### src/rtl/sseg_pkg.sv
// Shared definitions for the multiplexed 7-segment display path.
// Provides blank/dash segment patterns, the all-anodes-off code, the pattern
// type, the display source state type and a helper that builds the active-low
// one-hot anode code for a scan index.
package sseg_pkg;

   localparam logic [7:0] SEG_BLANK = 8'hFF;
   localparam logic [7:0] SEG_DASH  = 8'b0111_1111;
   localparam logic [3:0] AN_OFF    = 4'b1111;

   typedef logic [7:0] sseg_pat_t;

   typedef enum logic [0:0] {
      S_BASE = 1'b0,
      S_MSG  = 1'b1
   } src_state_t;

   // Active-low one-hot anode code for scan index sel.
   function automatic logic [3:0] an_onehot_low(input logic [1:0] sel);
      logic [3:0] code;
      case (sel)
         2'd0:    code = 4'b1110;
         2'd1:    code = 4'b1101;
         2'd2:    code = 4'b1011;
         2'd3:    code = 4'b0111;
         default: code = AN_OFF;
      endcase
      return code;
   endfunction

endpackage

### src/rtl/sseg_scan_timer.sv
// Digit scan timer for the multiplexed display.
// Counts REFRESH_DIV clock cycles per digit slot and advances the 2-bit scan
// index when a slot wraps. The first cycle of every slot is flagged so the
// caller can blank the anodes (dead time) and latch the next digit pattern.
// Ports:
//   clk        in   system clock
//   rst_n      in   synchronous reset, active-low
//   digit_sel  out  current scan index 0..3 (registered)
//   slot_start out  high while the slot counter is 0 (dead-time cycle)
module sseg_scan_timer #(
   parameter int REFRESH_DIV = 100000,
   parameter int SLOT_W      = $clog2(REFRESH_DIV)
) (
   input  logic       clk,
   input  logic       rst_n,
   output logic [1:0] digit_sel,
   output logic       slot_start
);

   localparam logic [SLOT_W-1:0] SLOT_LAST = SLOT_W'(REFRESH_DIV - 1);

   logic [SLOT_W-1:0] slot_cnt_r;
   logic [1:0]        digit_sel_r;

   // Slot counter and scan index; the index steps once per full slot.
   always_ff @(posedge clk) begin
      if (!rst_n) begin
         slot_cnt_r  <= {SLOT_W{1'b0}};
         digit_sel_r <= 2'd0;
      end else if (slot_cnt_r == SLOT_LAST) begin
         slot_cnt_r  <= {SLOT_W{1'b0}};
         digit_sel_r <= digit_sel_r + 2'd1;
      end else begin
         slot_cnt_r  <= slot_cnt_r + {{(SLOT_W-1){1'b0}}, 1'b1};
         digit_sel_r <= digit_sel_r;
      end
   end

   assign digit_sel  = digit_sel_r;
   assign slot_start = (slot_cnt_r == {SLOT_W{1'b0}});

endmodule

### src/rtl/sseg_display_scheduler.sv
// 4-digit multiplexed 7-segment display scheduler.
// Selects between a steady base display and a transient message that is held
// for MSG_HOLD cycles, scans one anode at a time with a one-cycle dead slot,
// and drives registered segment/anode pins.
// Ports:
//   clk              in   system clock
//   rst_n            in   synchronous reset, active-low
//   base_an0..3      in   base patterns {g..a,dp}, active-low, sampled at slot start
//   msg_an0..3       in   message patterns, captured when msg_valid is accepted
//   msg_valid        in   1-cycle request to show msg_an0..3 (always accepted)
//   msg_clear        in   abort the current message
//   blank            in   force all anodes off while high
//   seg              out  segment drive, active-low, registered
//   an               out  anode drive, active-low one-hot or 4'b1111, registered
//   digit_sel        out  current scan index 0..3, registered
//   msg_active       out  high while the message source is selected
module sseg_display_scheduler
   import sseg_pkg::*;
#(
   parameter int REFRESH_DIV = 100000,
   parameter int MSG_HOLD    = 200000000
) (
   input  logic       clk,
   input  logic       rst_n,
   input  logic [7:0] base_an0,
   input  logic [7:0] base_an1,
   input  logic [7:0] base_an2,
   input  logic [7:0] base_an3,
   input  logic [7:0] msg_an0,
   input  logic [7:0] msg_an1,
   input  logic [7:0] msg_an2,
   input  logic [7:0] msg_an3,
   input  logic       msg_valid,
   input  logic       msg_clear,
   input  logic       blank,
   output logic [7:0] seg,
   output logic [3:0] an,
   output logic [1:0] digit_sel,
   output logic       msg_active
);

   localparam int HOLD_W = $clog2(MSG_HOLD + 1);
   localparam logic [HOLD_W-1:0] HOLD_RELOAD = HOLD_W'(MSG_HOLD - 1);
   localparam logic [HOLD_W-1:0] HOLD_ZERO   = {HOLD_W{1'b0}};
   localparam logic [HOLD_W-1:0] HOLD_ONE    = {{(HOLD_W-1){1'b0}}, 1'b1};

   src_state_t        state_r;
   src_state_t        state_s;
   logic [HOLD_W-1:0] hold_cnt_r;
   logic [HOLD_W-1:0] hold_cnt_s;
   logic              capture_s;
   sseg_pat_t         msg_buf_r [4];
   sseg_pat_t         src_pat_s;
   sseg_pat_t         pat_r;
   logic [7:0]        seg_r;
   logic [3:0]        an_r;
   logic [1:0]        digit_sel_s;
   logic              slot_start_s;

   sseg_scan_timer #(
      .REFRESH_DIV (REFRESH_DIV)
   ) u_scan_timer (
      .clk        (clk),
      .rst_n      (rst_n),
      .digit_sel  (digit_sel_s),
      .slot_start (slot_start_s)
   );

   // Source FSM next state: a new message always restarts the hold, and it
   // takes priority over a simultaneous clear.
   always_comb begin
      state_s    = state_r;
      hold_cnt_s = hold_cnt_r;
      capture_s  = 1'b0;
      case (state_r)
         S_BASE: begin
            if (msg_valid) begin
               capture_s  = 1'b1;
               hold_cnt_s = HOLD_RELOAD;
               state_s    = S_MSG;
            end else begin
               state_s    = S_BASE;
            end
         end
         S_MSG: begin
            if (msg_valid) begin
               capture_s  = 1'b1;
               hold_cnt_s = HOLD_RELOAD;
               state_s    = S_MSG;
            end else if (msg_clear) begin
               hold_cnt_s = HOLD_ZERO;
               state_s    = S_BASE;
            end else if (hold_cnt_r == HOLD_ZERO) begin
               state_s    = S_BASE;
            end else begin
               hold_cnt_s = hold_cnt_r - HOLD_ONE;
            end
         end
         default: begin
            hold_cnt_s = HOLD_ZERO;
            state_s    = S_BASE;
         end
      endcase
   end

   // Source FSM state, hold counter and message buffer.
   always_ff @(posedge clk) begin
      if (!rst_n) begin
         state_r    <= S_BASE;
         hold_cnt_r <= HOLD_ZERO;
         for (int i = 0; i < 4; i++) begin
            msg_buf_r[i] <= SEG_BLANK;
         end
      end else begin
         state_r    <= state_s;
         hold_cnt_r <= hold_cnt_s;
         if (capture_s) begin
            msg_buf_r[0] <= msg_an0;
            msg_buf_r[1] <= msg_an1;
            msg_buf_r[2] <= msg_an2;
            msg_buf_r[3] <= msg_an3;
         end
      end
   end

   // Pattern for the digit being scanned, from the currently selected source.
   always_comb begin
      src_pat_s = SEG_BLANK;
      case (digit_sel_s)
         2'd0:    src_pat_s = (state_r == S_MSG) ? msg_buf_r[0] : base_an0;
         2'd1:    src_pat_s = (state_r == S_MSG) ? msg_buf_r[1] : base_an1;
         2'd2:    src_pat_s = (state_r == S_MSG) ? msg_buf_r[2] : base_an2;
         2'd3:    src_pat_s = (state_r == S_MSG) ? msg_buf_r[3] : base_an3;
         default: src_pat_s = SEG_BLANK;
      endcase
   end

   // Pin registers. The digit pattern (and thus the source choice) is latched
   // only in the dead cycle, so a lit digit never mixes sources or updates.
   always_ff @(posedge clk) begin
      if (!rst_n) begin
         pat_r <= SEG_BLANK;
         seg_r <= SEG_BLANK;
         an_r  <= AN_OFF;
      end else begin
         if (slot_start_s) begin
            pat_r <= src_pat_s;
         end
         if (blank || slot_start_s) begin
            seg_r <= SEG_BLANK;
            an_r  <= AN_OFF;
         end else begin
            seg_r <= pat_r;
            an_r  <= an_onehot_low(digit_sel_s);
         end
      end
   end

   assign seg        = seg_r;
   assign an         = an_r;
   assign digit_sel  = digit_sel_s;
   assign msg_active = (state_r == S_MSG);

endmodule

### config.mk
export PLATFORM = asap7
export DESIGN_NAME = sseg_display_scheduler
export DESIGN_NICKNAME = d
export VERILOG_FILES = /design/src/rtl/sseg_pkg.sv /design/src/rtl/sseg_scan_timer.sv /design/src/rtl/sseg_display_scheduler.sv
export SDC_FILE = /design/constraint.sdc
export NUM_CORES = 1
export LEC_CHECK = 0
export BUFFER_PORTS_ARGS = -buffer_cell BUFx4_ASAP7_75t_R
export CAP_MARGIN = 25
export CORE_AREA = 1 1 17 14
export CORNER = TC
export DETAILED_ROUTE_END_ITERATION = 6
export DIE_AREA = 0 0 18 15
export GPL_TIMING_DRIVEN = 1
export HOLD_SLACK_MARGIN = 3.0
export MAX_ROUTING_LAYER = M5
export PLACE_DENSITY = 0.57
export SLEW_MARGIN = 5
export SYNTH_ARGS = -nofsm -noshare
export SYNTH_HDL_FRONTEND = slang
export SYNTH_SLANG_ARGS = --single-unit
### constraint.sdc
# times in ps, capacitances in fF
create_clock -name clk -period 436 [get_ports clk]
set_input_delay 87.2 -clock clk [delete_from_list [all_inputs] [get_ports clk]]
set_output_delay 87.2 -clock clk [all_outputs]
set_load 2 [all_outputs]
==> flow_metrics.py, run 1 <==
metrics = {
    "floorplan": {
        "io_pins": 84,
        "start_util": 0.396,
        "design.core.area_sq_um": 202,
        "die_w_microns": 18,
        "std_cell_rows": 47,
        "die_area_sq_um": 270,
        "die_h_microns": 15,
    },
    "setup_path": {
        "cp.required_ps": 349,
        "timing.critical_path.from": "u_scan_timer.digit_sel[0]",
        "reg2reg_to": "hold_cnt_r[25]",
        "critPathKind": "flop to output pin",
        "critPathArrivalTime_ps": 283,
        "cp-end-kind": "output pin",
        "r2r-start": "hold_cnt_r[0]",
        "slowest_delay_ps": 68,
        "critPathBufInv": 3,
        "reg2reg_depth": 5,
        "r2r_slack_ps": 83,
        "path_cells": "BUFx6f, INVx1, BUFx4",
        "critPathMaxFanout": 42,
        "cp-start-kind": "flop",
        "crit_slowest_cell": "DFFHQNx1",
        "crit_family": "buffers and inverters",
    },
    "drt": {
        "drt-vias-per-instance": 7.46,
        "drt_iter0_markers": 147,
        "postRouteAntennaNets": 0,
        "drtPass1Iterations": 4,
        "drt-total-wl_mm": 1.80,
        "drc": 0,
        "wire_per_inst_microns": 2.23,
        "dr_total_vias": 6009,
    },
    "min_path": {
        "hold_end": "seg[7]",
        "hold_path_class": "flop to flop",
        "worstHoldStart": "pat_r[7]",
        "whs_path_depth": 1,
    },
    "global_route": {
        "grt_overflow": 0,
        "track_usage": 0.104,
        "grt_max_degree": 70,
        "grt_pass1_vias": 5559,
        "grt_pass1_wl_mm": 2.80,
    },
    "finish": {
        "mostFrequentLayoutCells": "100 x DFFHQNx1, 92 x BUFx4, 81 x NAND2x1",
        "nets": 776,
        "drive_above_1_share": 0.333,
        "finish.utilization": 0.452,
        "syn_to_final_growth_pct": 14.3,
        "final_common_cell": "DFFHQNx1",
        "diodes": 0,
        "design_area_sq_um": 91.5,
    },
    "logic_synthesis": {
        "synth_top_area_cell": "DFFHQNx1",
        "synth_area_sq_um": 80.0,
        "syn-mean-instance-area_sq_um": 0.123,
        "seq_area_frac_synth": 0.365,
        "postSynthCellCount": 648,
        "synthTopCellsByArea": "DFFHQNx1 36%, NAND2x1 8.9%, AO21x1 6.5%",
        "ys_types": 32,
        "ys_ff_latch": 100,
        "yosys_warnings": 1,
        "synth_top_cell_area_share": 0.365,
        "syn-num-nets": 717,
    },
    "cts": {
        "cts-resized-gates": 0,
        "clk_pin_slew_worst_paths_ps": 32,
        "cts_tree": "built",
        "cts.sinks": 100,
        "cts_setup_buffers": 0,
        "htreeDepth": 3,
        "cts_max_path_buffers": 2,
        "clock_latency_ps": 68,
        "root_buffer": "BUFx4",
        "numCtsBuffers": 9,
        "hold_buffers": 0,
    },
    "sta": {
        "tns_ps": 0,
        "skew_ps": 5.28,
        "worst_pin_slew_ps": 157,
        "hold_slack_ps": 49.6,
        "setup_viol": 0,
        "relSlewSlack": 0.510,
        "rsz0062_at_grt": "false",
        "post-route-min-period_ps": 370,
        "slew_violations": 0,
        "fmax_mhz": 2700,
        "setup_ws_ps": 66.0,
        "finalCritPeriodShare": 0.849,
        "hold_viol": 0,
    },
    "place": {
        "portBuffers": 83,
        "placed_area_sq_um": 88.9,
        "globalplace.congestion": 0.634,
        "pre_cts_slack_ps": 73.8,
        "dp_hpwl_mm": 1.31,
    },
    "run_status": {
        "outcome": "finished clean",
    },
    "power_and_ir_drop": {
        "leakagePower_nw": 79.4,
        "pwr_density_cell_nw_per_um2": 6380,
        "peakVddDrop_v": 0.00248,
    },
    "run": {
        "max_cap_viol_count": 0,
    },
}
[kinds of logic after synthesis]
group	share of synthesized area
compound gates	0.204
flops	0.365
simple gates	0.358
buf+inv	0.0654
xor+xnor	0.00802
[worst max-delay path by stage]
stage               depth (start not counted)  slack (ps)                     endpoint
global placement                            6          79               hold_cnt_r[15]
finish                                      3          66                 digit_sel[0]
CTS                                         3          63                 digit_sel[0]
global route                                3          49                 digit_sel[0]
floorplan                                   5         104  u_scan_timer.slot_cnt_r[15]
detailed placement                          6          74               hold_cnt_r[15]
[synthesized netlist by cell type (all sizes together)]
cell / instances
DFFHQN: 100
NAND2: 81
AO21: 59
INV: 49
BUF: 42
OR2: 39
AND3: 37
OR3: 35
AND4: 32
AND2: 31
OA211: 26
NOR2: 20
AND5: 18
OA21: 16
OAI21: 12
AO221: 9
AOI21: 8
OR5: 7
OA31: 5
OR4: 5
AO222: 3
AO31: 3
NAND3: 3
XOR2: 3
AO211: 1
AO32: 1
AO33: 1
NOR3: 1
XNOR2: 1
[power breakdown]
group,switching [W],internal [W],leakage (nW)
clock,0.000103,0.0000708,2.57
combinational,0.0000508,0.0000581,54.7
sequential,0.0000158,0.000285,22.1
[per-layer routing]
metal | share of wire | up-vias | GRT usage | wire length (microns)
M1 | - | 2410 | - | -
M2 | 0.46 | 3226 | 0.210 | 830
M3 | 0.43 | 310 | 0.140 | 767
M4 | 0.069 | 63 | 0.0212 | 124
M5 | 0.040 | 0 | 0.0243 | 72
M6 | 0 | 0 | - | 0
M7 | 0 | - | - | 0
[sequential cells by signal, summed over array words and instances (netlist names)]
register / flops
an: 4
msg_buf_r: 32
u_scan_timer.digit_sel: 2
pat_r: 8
u_scan_timer.slot_cnt_r: 17
msg_active: 1
hold_cnt_r: 28
seg: 8
[area by class of cell]
| class | instances | area (sq um) |
|---|---|---|
| Fill cell | 1049 | 111 |
| Multi-Input combinational cell | 457 | 45.6 |
| Sequential cell | 100 | 29.2 |
| Timing Repair Buffer | 90 | 9.20 |
| Tap cell | 94 | 2.74 |
| Inverter | 49 | 2.16 |
| Clock buffer | 11 | 1.43 |
| Clock inverter | 5 | 1.18 |
[metrics by stage]
stage          total power (W)  cells
5_1_grt               0.000600    806
2_1_floorplan         0.000393    648
4_1_cts               0.000586    806
3_3_place_gp          0.000420    790
3_5_place_dp          0.000420    790
6_report              0.000584    806
[worst reg2reg max path, stage delays in order, from the launching register on]
cell and delay (ps):
DFFHQNx1 85, AND4x1 67, NAND2x1 38, OR4x1 86, AND5x1 48, OR3x1 29
(Power assumes the default switching activity.)
==> run 2, diff against run 1 <==
--- a/config.mk
+++ b/config.mk
@@ -5,12 +5,13 @@
 export SDC_FILE = /design/constraint.sdc
 export NUM_CORES = 1
 export LEC_CHECK = 0
+export ABC_AREA = 1
 export BUFFER_PORTS_ARGS = -buffer_cell BUFx4_ASAP7_75t_R
 export CAP_MARGIN = 25
-export CORE_AREA = 1 1 17 14
+export CORE_AREA = 1 1 17.4 14.4
 export CORNER = TC
 export DETAILED_ROUTE_END_ITERATION = 6
-export DIE_AREA = 0 0 18 15
+export DIE_AREA = 0 0 18.4 15.4
 export GPL_TIMING_DRIVEN = 1
 export HOLD_SLACK_MARGIN = 3.0
 export MAX_ROUTING_LAYER = M5
==> constraint.sdc (replaced) <==
# times in ps, capacitances in fF
create_clock -name clk -period 355 [get_ports clk]
set_input_delay 71 -clock clk [delete_from_list [all_inputs] [get_ports clk]]
set_output_delay 71 -clock clk [all_outputs]
set_load 2 [all_outputs]
==> run 2 against run 1 <==
  * Global-route usage down 0.061 points
  * Worst setup slack worse by 53 ps
  * Core utilization is 0.21 points higher
  * Sequential share of layout area shrank 2.2 points
  * Worst hold slack got worse by 26 ps
  * Critical path type unchanged
==> flow_metrics.py, run 2 <==
metrics = {
    "place": {
        "portBuffers": 83,
        "placed_area_sq_um": 95.1,
        "globalplace.congestion": 0.652,
        "pre_cts_slack_ps": 35.2,
        "dp_hpwl_mm": 1.44,
    },
    "finish": {
        "syn_to_final_growth_pct": 16.4,
        "reg_top3": "msg_buf_r (32), hold_cnt_r (28), u_scan_timer.slot_cnt_r (17)",
        "n_fill_cell": 1111,
        "finish.utilization": 0.455,
        "mostFrequentLayoutCells": "124 x INVx1, 100 x DFFHQNx1, 92 x BUFx4",
        "diodes": 0,
        "design_area_sq_um": 98.4,
        "largest-register": "msg_buf_r",
        "drive_above_1_share": 0.234,
        "largest_reg_flops": 32,
        "nets": 856,
        "final_common_cell": "INVx1",
    },
    "drt": {
        "wire_per_inst_microns": 2.10,
        "top_layer": "M5",
        "drt-total-wl_mm": 1.87,
        "dr_total_vias": 6055,
        "wl_m3_microns": 837,
        "drc": 0,
        "postRouteAntennaNets": 0,
        "drt-vias-per-instance": 6.80,
        "drt_iter0_markers": 89,
        "drtPass1Iterations": 3,
        "wl_m2_microns": 843,
        "dr_wl_m4_microns": 131,
    },
    "cts": {
        "cts_max_path_buffers": 2,
        "clock_latency_ps": 70,
        "clk_pin_slew_worst_paths_ps": 35,
        "hold_buffers": 0,
        "cts_setup_buffers": 0,
        "root_buffer": "BUFx4",
        "cts.sinks": 100,
        "cts_tree": "built",
        "cts-resized-gates": 0,
        "numCtsBuffers": 9,
        "htreeDepth": 3,
    },
    "power_and_ir_drop": {
        "pwr_density_cell_nw_per_um2": 8270,
        "leakagePower_nw": 84.2,
        "peakVddDrop_v": 0.00351,
    },
    "logic_synthesis": {
        "synth_top_cell_area_share": 0.345,
        "ys.flop_type": "DFFHQNx1",
        "ys_types": 30,
        "seq_area_frac_synth": 0.345,
        "syn-mean-instance-area_sq_um": 0.120,
        "netlist_top_cells_count": "125 x INVx1, 100 x DFFHQNx1, 80 x AO21x1",
        "syn-num-nets": 771,
        "async_flop_share": 0,
        "synthTopCellsByArea": "DFFHQNx1 35%, OAI21x1 8.8%, AO21x1 8.3%",
        "ys_ff_latch": 100,
        "synth_top_area_cell": "DFFHQNx1",
        "yosys_warnings": 1,
        "postSynthCellCount": 702,
        "yosysMostFrequentCell": "INVx1",
        "synth_area_sq_um": 84.5,
    },
    "sta": {
        "slew_violations": 0,
        "finalCritPeriodShare": 0.963,
        "rsz0062_at_grt": "false",
        "setup_viol": 0,
        "post-route-min-period_ps": 342,
        "tns_ps": 0,
        "worst_pin_slew_ps": 144,
        "setup_ws_ps": 13.1,
        "fmax_mhz": 2930,
        "hold_viol": 0,
        "hold_slack_ps": 23.7,
        "relSlewSlack": 0.551,
        "skew_ps": 6.13,
    },
    "run_status": {
        "outcome": "finished clean",
    },
    "global_route": {
        "grt_max_degree": 45,
        "track_usage": 0.104,
        "grt_pass1_wl_mm": 2.94,
        "grt_pass1_vias": 5727,
        "grt_overflow": 0,
    },
    "setup_path": {
        "critPathArrivalTime_ps": 271,
        "cp-end-kind": "output pin",
        "cp.required_ps": 284,
        "critPathKind": "flop to output pin",
        "slowest_delay_ps": 72,
        "path_cells": "INVx2, BUFx6f, BUFx4",
        "cp-start-kind": "flop",
        "crit_slowest_cell": "DFFHQNx1",
        "critPathMaxFanout": 44,
    },
    "floorplan": {
        "std_cell_rows": 49,
        "io_pins": 84,
        "die_h_microns": 15.4,
        "die_area_sq_um": 283,
        "design.core.area_sq_um": 216,
        "die_w_microns": 18.4,
        "start_util": 0.390,
    },
    "min_path": {
        "hold_path_class": "input pin to flop",
    },
    "run": {
        "max_cap_viol_count": 0,
    },
}
-- run 2: logic make-up (layout without fill, tap and decap cells) --
family	Yosys count	count (layout)	share of synthesized area
AND/OR/NAND/NOR	228	228	0.272
XOR/XNOR	5	5	0.00949
AO/OA/AOI/OAI	216	216	0.280
flip-flops	100	100	0.345
buffers and inverters	153	243	0.0940
-- run 2: final cells by class --
type	instances	area [sq um]	share of cell area
multi-input cells	449	47.4	0.482
repair buffers	101	10.3	0.104
well taps	98	2.86	0.0290
inverters	126	5.54	0.0563
clock buffers	12	2.23	0.0227
clock inverters	4	0.933	0.00948
flip-flops and latches	100	29.2	0.296
-- run 2: power by group --
| part | total (W) | leakage, nW | switching (W) | internal (W) |
|---|---|---|---|---|
| logic | 0.000165 | 58.1 | 0.0000935 | 0.0000712 |
| clock network | 0.000275 | 3.97 | 0.000135 | 0.000140 |
| registers | 0.000374 | 22.2 | 0.0000206 | 0.000353 |
| total | 0.000814 | 84.2 | 0.000249 | 0.000565 |
-- run 2: worst max-delay path, delay by kind of cell, from the launching register on --
kind	cells	cell delay, ps
buffers and inverters	3	113
DFF	1	72
-- run 2: through the flow --
step,total power (W),std cells
after floorplan,0.000513,702
after global placement,0.000551,872
after detailed placement,0.000552,872
after CTS,0.000817,888
after global routing,0.000836,890
final,0.000814,890
-- run 2: worst paths after layout --
path / startpoint / endpoint / slack, ps / depth (start not counted)
worst max-delay path: msg_active / msg_active / 13 / 3
worst min-delay path: msg_an0[4] / msg_buf_r[0][4] / 24 / 3
worst max register to register: hold_cnt_r[0] / hold_cnt_r[2] / 33 / 9
worst min register to register: pat_r[5] / seg[5] / 46 / 1
-- run 2: layer usage --
layer  vias up  global-route usage
M1        2465                   -
M2        3268               0.203
M3         259               0.144
M4          63              0.0230
M5           0              0.0216
M6           0                   -
M7           -                   -
==> run 3, diff against run 2 <==
--- a/config.mk
+++ b/config.mk
@@ -8,14 +8,14 @@
 export ABC_AREA = 1
 export BUFFER_PORTS_ARGS = -buffer_cell BUFx4_ASAP7_75t_R
 export CAP_MARGIN = 25
-export CORE_AREA = 1 1 17.4 14.4
+export CORE_AREA = 1 1 14.5 12.1
 export CORNER = TC
 export DETAILED_ROUTE_END_ITERATION = 6
-export DIE_AREA = 0 0 18.4 15.4
+export DIE_AREA = 0 0 15.5 13.1
 export GPL_TIMING_DRIVEN = 1
-export HOLD_SLACK_MARGIN = 3.0
+export HOLD_SLACK_MARGIN = 2.0
 export MAX_ROUTING_LAYER = M5
-export PLACE_DENSITY = 0.57
+export PLACE_DENSITY = 0.78
 export SLEW_MARGIN = 5
 export SYNTH_ARGS = -nofsm -noshare
 export SYNTH_HDL_FRONTEND = slang
==> run 3 against run 2 <==
  * Via count grew 2.6%
  * Critical endpoint unchanged
  * Core utilization grew 21 points
  * Clock skew shrank 1.8 ps
  * Critical path type unchanged
  * Clock-buffer cell count grew 1
  * Highest routed layer unchanged
  * Non-clock buffer count shrank 2
  * First-iteration DRC count grew 27%
  * Critical path depth is the same
==> flow_metrics.py, run 3 (synthesis results as in run 2) <==
metrics = {
    "floorplan": {
        "start_util": 0.582,
        "io_pins": 84,
        "design.core.area_sq_um": 145,
        "die_h_microns": 13.1,
        "die_area_sq_um": 203,
        "std_cell_rows": 40,
        "die_w_microns": 15.5,
    },
    "place": {
        "dp_hpwl_mm": 1.40,
        "portBuffers": 83,
        "globalplace.congestion": 0.664,
        "dp.cells": 854,
        "placed_area_sq_um": 94.5,
    },
    "setup_path": {
        "r2r-start": "hold_cnt_r[0]",
        "critPathKind": "flop to output pin",
        "slowest_delay_ps": 74,
        "crit_slowest_cell": "DFFHQNx1",
        "cp-end-kind": "output pin",
        "reg2reg_to": "hold_cnt_r[2]",
        "r2r_slack_ps": 30,
        "path_cells": "INVx2, BUFx6f, BUFx4",
        "cp.required_ps": 284,
        "critPathMaxFanout": 15,
        "critPathArrivalTime_ps": 266,
        "cp-start-kind": "flop",
        "reg2reg_depth": 9,
    },
    "finish": {
        "diodes": 0,
        "n_fill_cell": 806,
        "design_area_sq_um": 96.4,
        "multi_input_area_sq_um": 47.4,
        "nets": 854,
        "largest_reg_flops": 32,
        "drive_above_1_share": 0.231,
        "mostFrequentLayoutCells": "124 x INVx1, 100 x DFFHQNx1, 92 x BUFx4",
        "register_area_sq_um": 29.2,
        "syn_to_final_growth_pct": 14.1,
        "largest-register": "msg_buf_r",
        "reg_top3": "msg_buf_r (32), hold_cnt_r (28), u_scan_timer.slot_cnt_r (17)",
        "layoutNonFillerInstCount": 869,
        "final_common_cell": "INVx1",
    },
    "min_path": {
        "hold_path_class": "input pin to flop",
        "whs_path_depth": 3,
        "hold_end": "msg_buf_r[3][1]",
        "worstHoldStart": "msg_an3[1]",
    },
    "power_and_ir_drop": {
        "combPwrFrac": 0.220,
        "p_switching_w": 0.000225,
        "pwr-share-clk": 0.279,
        "pwr_density_cell_nw_per_um2": 7750,
        "peakVddDrop_v": 0.00309,
        "leakagePower_nw": 82.4,
        "p_int_w": 0.000523,
        "swShare": 0.301,
        "seqPwrFrac": 0.501,
    },
    "drt": {
        "drt_iter0_markers": 113,
        "postRouteAntennaNets": 0,
        "dr_wl_m4_microns": 176,
        "drt-vias-per-instance": 7.15,
        "wire_per_inst_microns": 2.06,
        "drtPass1Iterations": 3,
        "drc": 0,
        "wl_m3_microns": 836,
        "drt-total-wl_mm": 1.79,
        "dr_total_vias": 6214,
        "wl_m2_microns": 720,
    },
    "cts": {
        "hold_buffers": 0,
        "cts_tree": "built",
        "cts.sinks": 100,
        "cts_max_path_buffers": 2,
        "numCtsBuffers": 9,
        "root_buffer": "BUFx4",
        "clk_pin_slew_worst_paths_ps": 29,
        "clock_latency_ps": 66,
        "cts_setup_buffers": 0,
        "cts-resized-gates": 0,
        "htreeDepth": 3,
    },
    "sta": {
        "relSlewSlack": 0.531,
        "hold_slack_ps": 29.1,
        "slew_violations": 0,
        "worst_pin_slew_ps": 150,
        "post-route-min-period_ps": 337,
        "setup_viol": 0,
        "fmax_mhz": 2970,
        "finalCritPeriodShare": 0.949,
        "skew_ps": 4.36,
        "rsz0062_at_grt": "false",
        "tns_ps": 0,
        "hold_viol": 0,
    },
    "global_route": {
        "track_usage": 0.143,
        "grt_max_degree": 33,
        "grt_pass1_wl_mm": 2.87,
        "grt_pass1_vias": 5897,
        "grt_overflow": 0,
    },
    "run_status": {
        "outcome": "finished clean",
    },
    "run": {
        "max_cap_viol_count": 0,
    },
}
==> run 3: cell types whose count changed in the layout (fill, tap and decap cells not counted), sizes merged <==
cell     delta
BUF         -1
CKINVDC     -2
==> run 3: power groups by stage <==
stage | logic [W] | clock network [W] | registers, W
floorplan | 0.000127 | 0 | 0.000386
global placement | 0.000161 | 0 | 0.000388
detailed placement | 0.000163 | 0 | 0.000389
CTS | 0.000164 | 0.000210 | 0.000375
global route | 0.000172 | 0.000218 | 0.000376
finish | 0.000164 | 0.000208 | 0.000375
==> run 3: layout make-up <==
cell class / instances / share of cell area
multi-input cells: 449 / 0.492
clock inverters: 2 / 0.00151
well taps: 80 / 0.0242
repair buffers: 99 / 0.104
clock buffers: 13 / 0.0186
flip-flops and latches: 100 / 0.302
inverters: 126 / 0.0575
==> run 3: worst max path at each step <==
stage,slack [ps],end,from
global placement,42,hold_cnt_r[2],hold_cnt_r[0]
finish,18,msg_active,msg_active
detailed placement,34,hold_cnt_r[2],hold_cnt_r[0]
global route,11,msg_active,msg_active
CTS,21,msg_active,msg_active
floorplan,54,hold_cnt_r[2],hold_cnt_r[4]
==> run 3: metal layers <==
layer / track usage / share of wire / vias to the layer above
M4: 0.0305 / 0.098 / 71
M6: - / 0 / 0
M5: 0.0299 / 0.031 / 0
M2: 0.258 / 0.40 / 3338
M7: - / 0 / -
M3: 0.217 / 0.47 / 345
M1: - / - / 2460
==> run 3: per-stage QoR <==
| stage | utilization | power [W] | worst slack [ps] |
|---|---|---|---|
| 6_report | 0.664 | 0.000748 | 18.0 |
| 5_1_grt | 0.664 | 0.000766 | 10.8 |
| 4_1_cts | 0.664 | 0.000748 | 21.2 |
| 3_5_place_dp | 0.651 | 0.000552 | 33.8 |
| 3_3_place_gp | 0.651 | 0.000549 | 42.4 |
| 2_1_floorplan | - | 0.000513 | 53.9 |
==> run 3: worst max-delay path: cells and delay by family (launching register included) <==
family / cells / cell delay [ps]
buffers and inverters: 3 / 118
flip-flops: 1 / 74
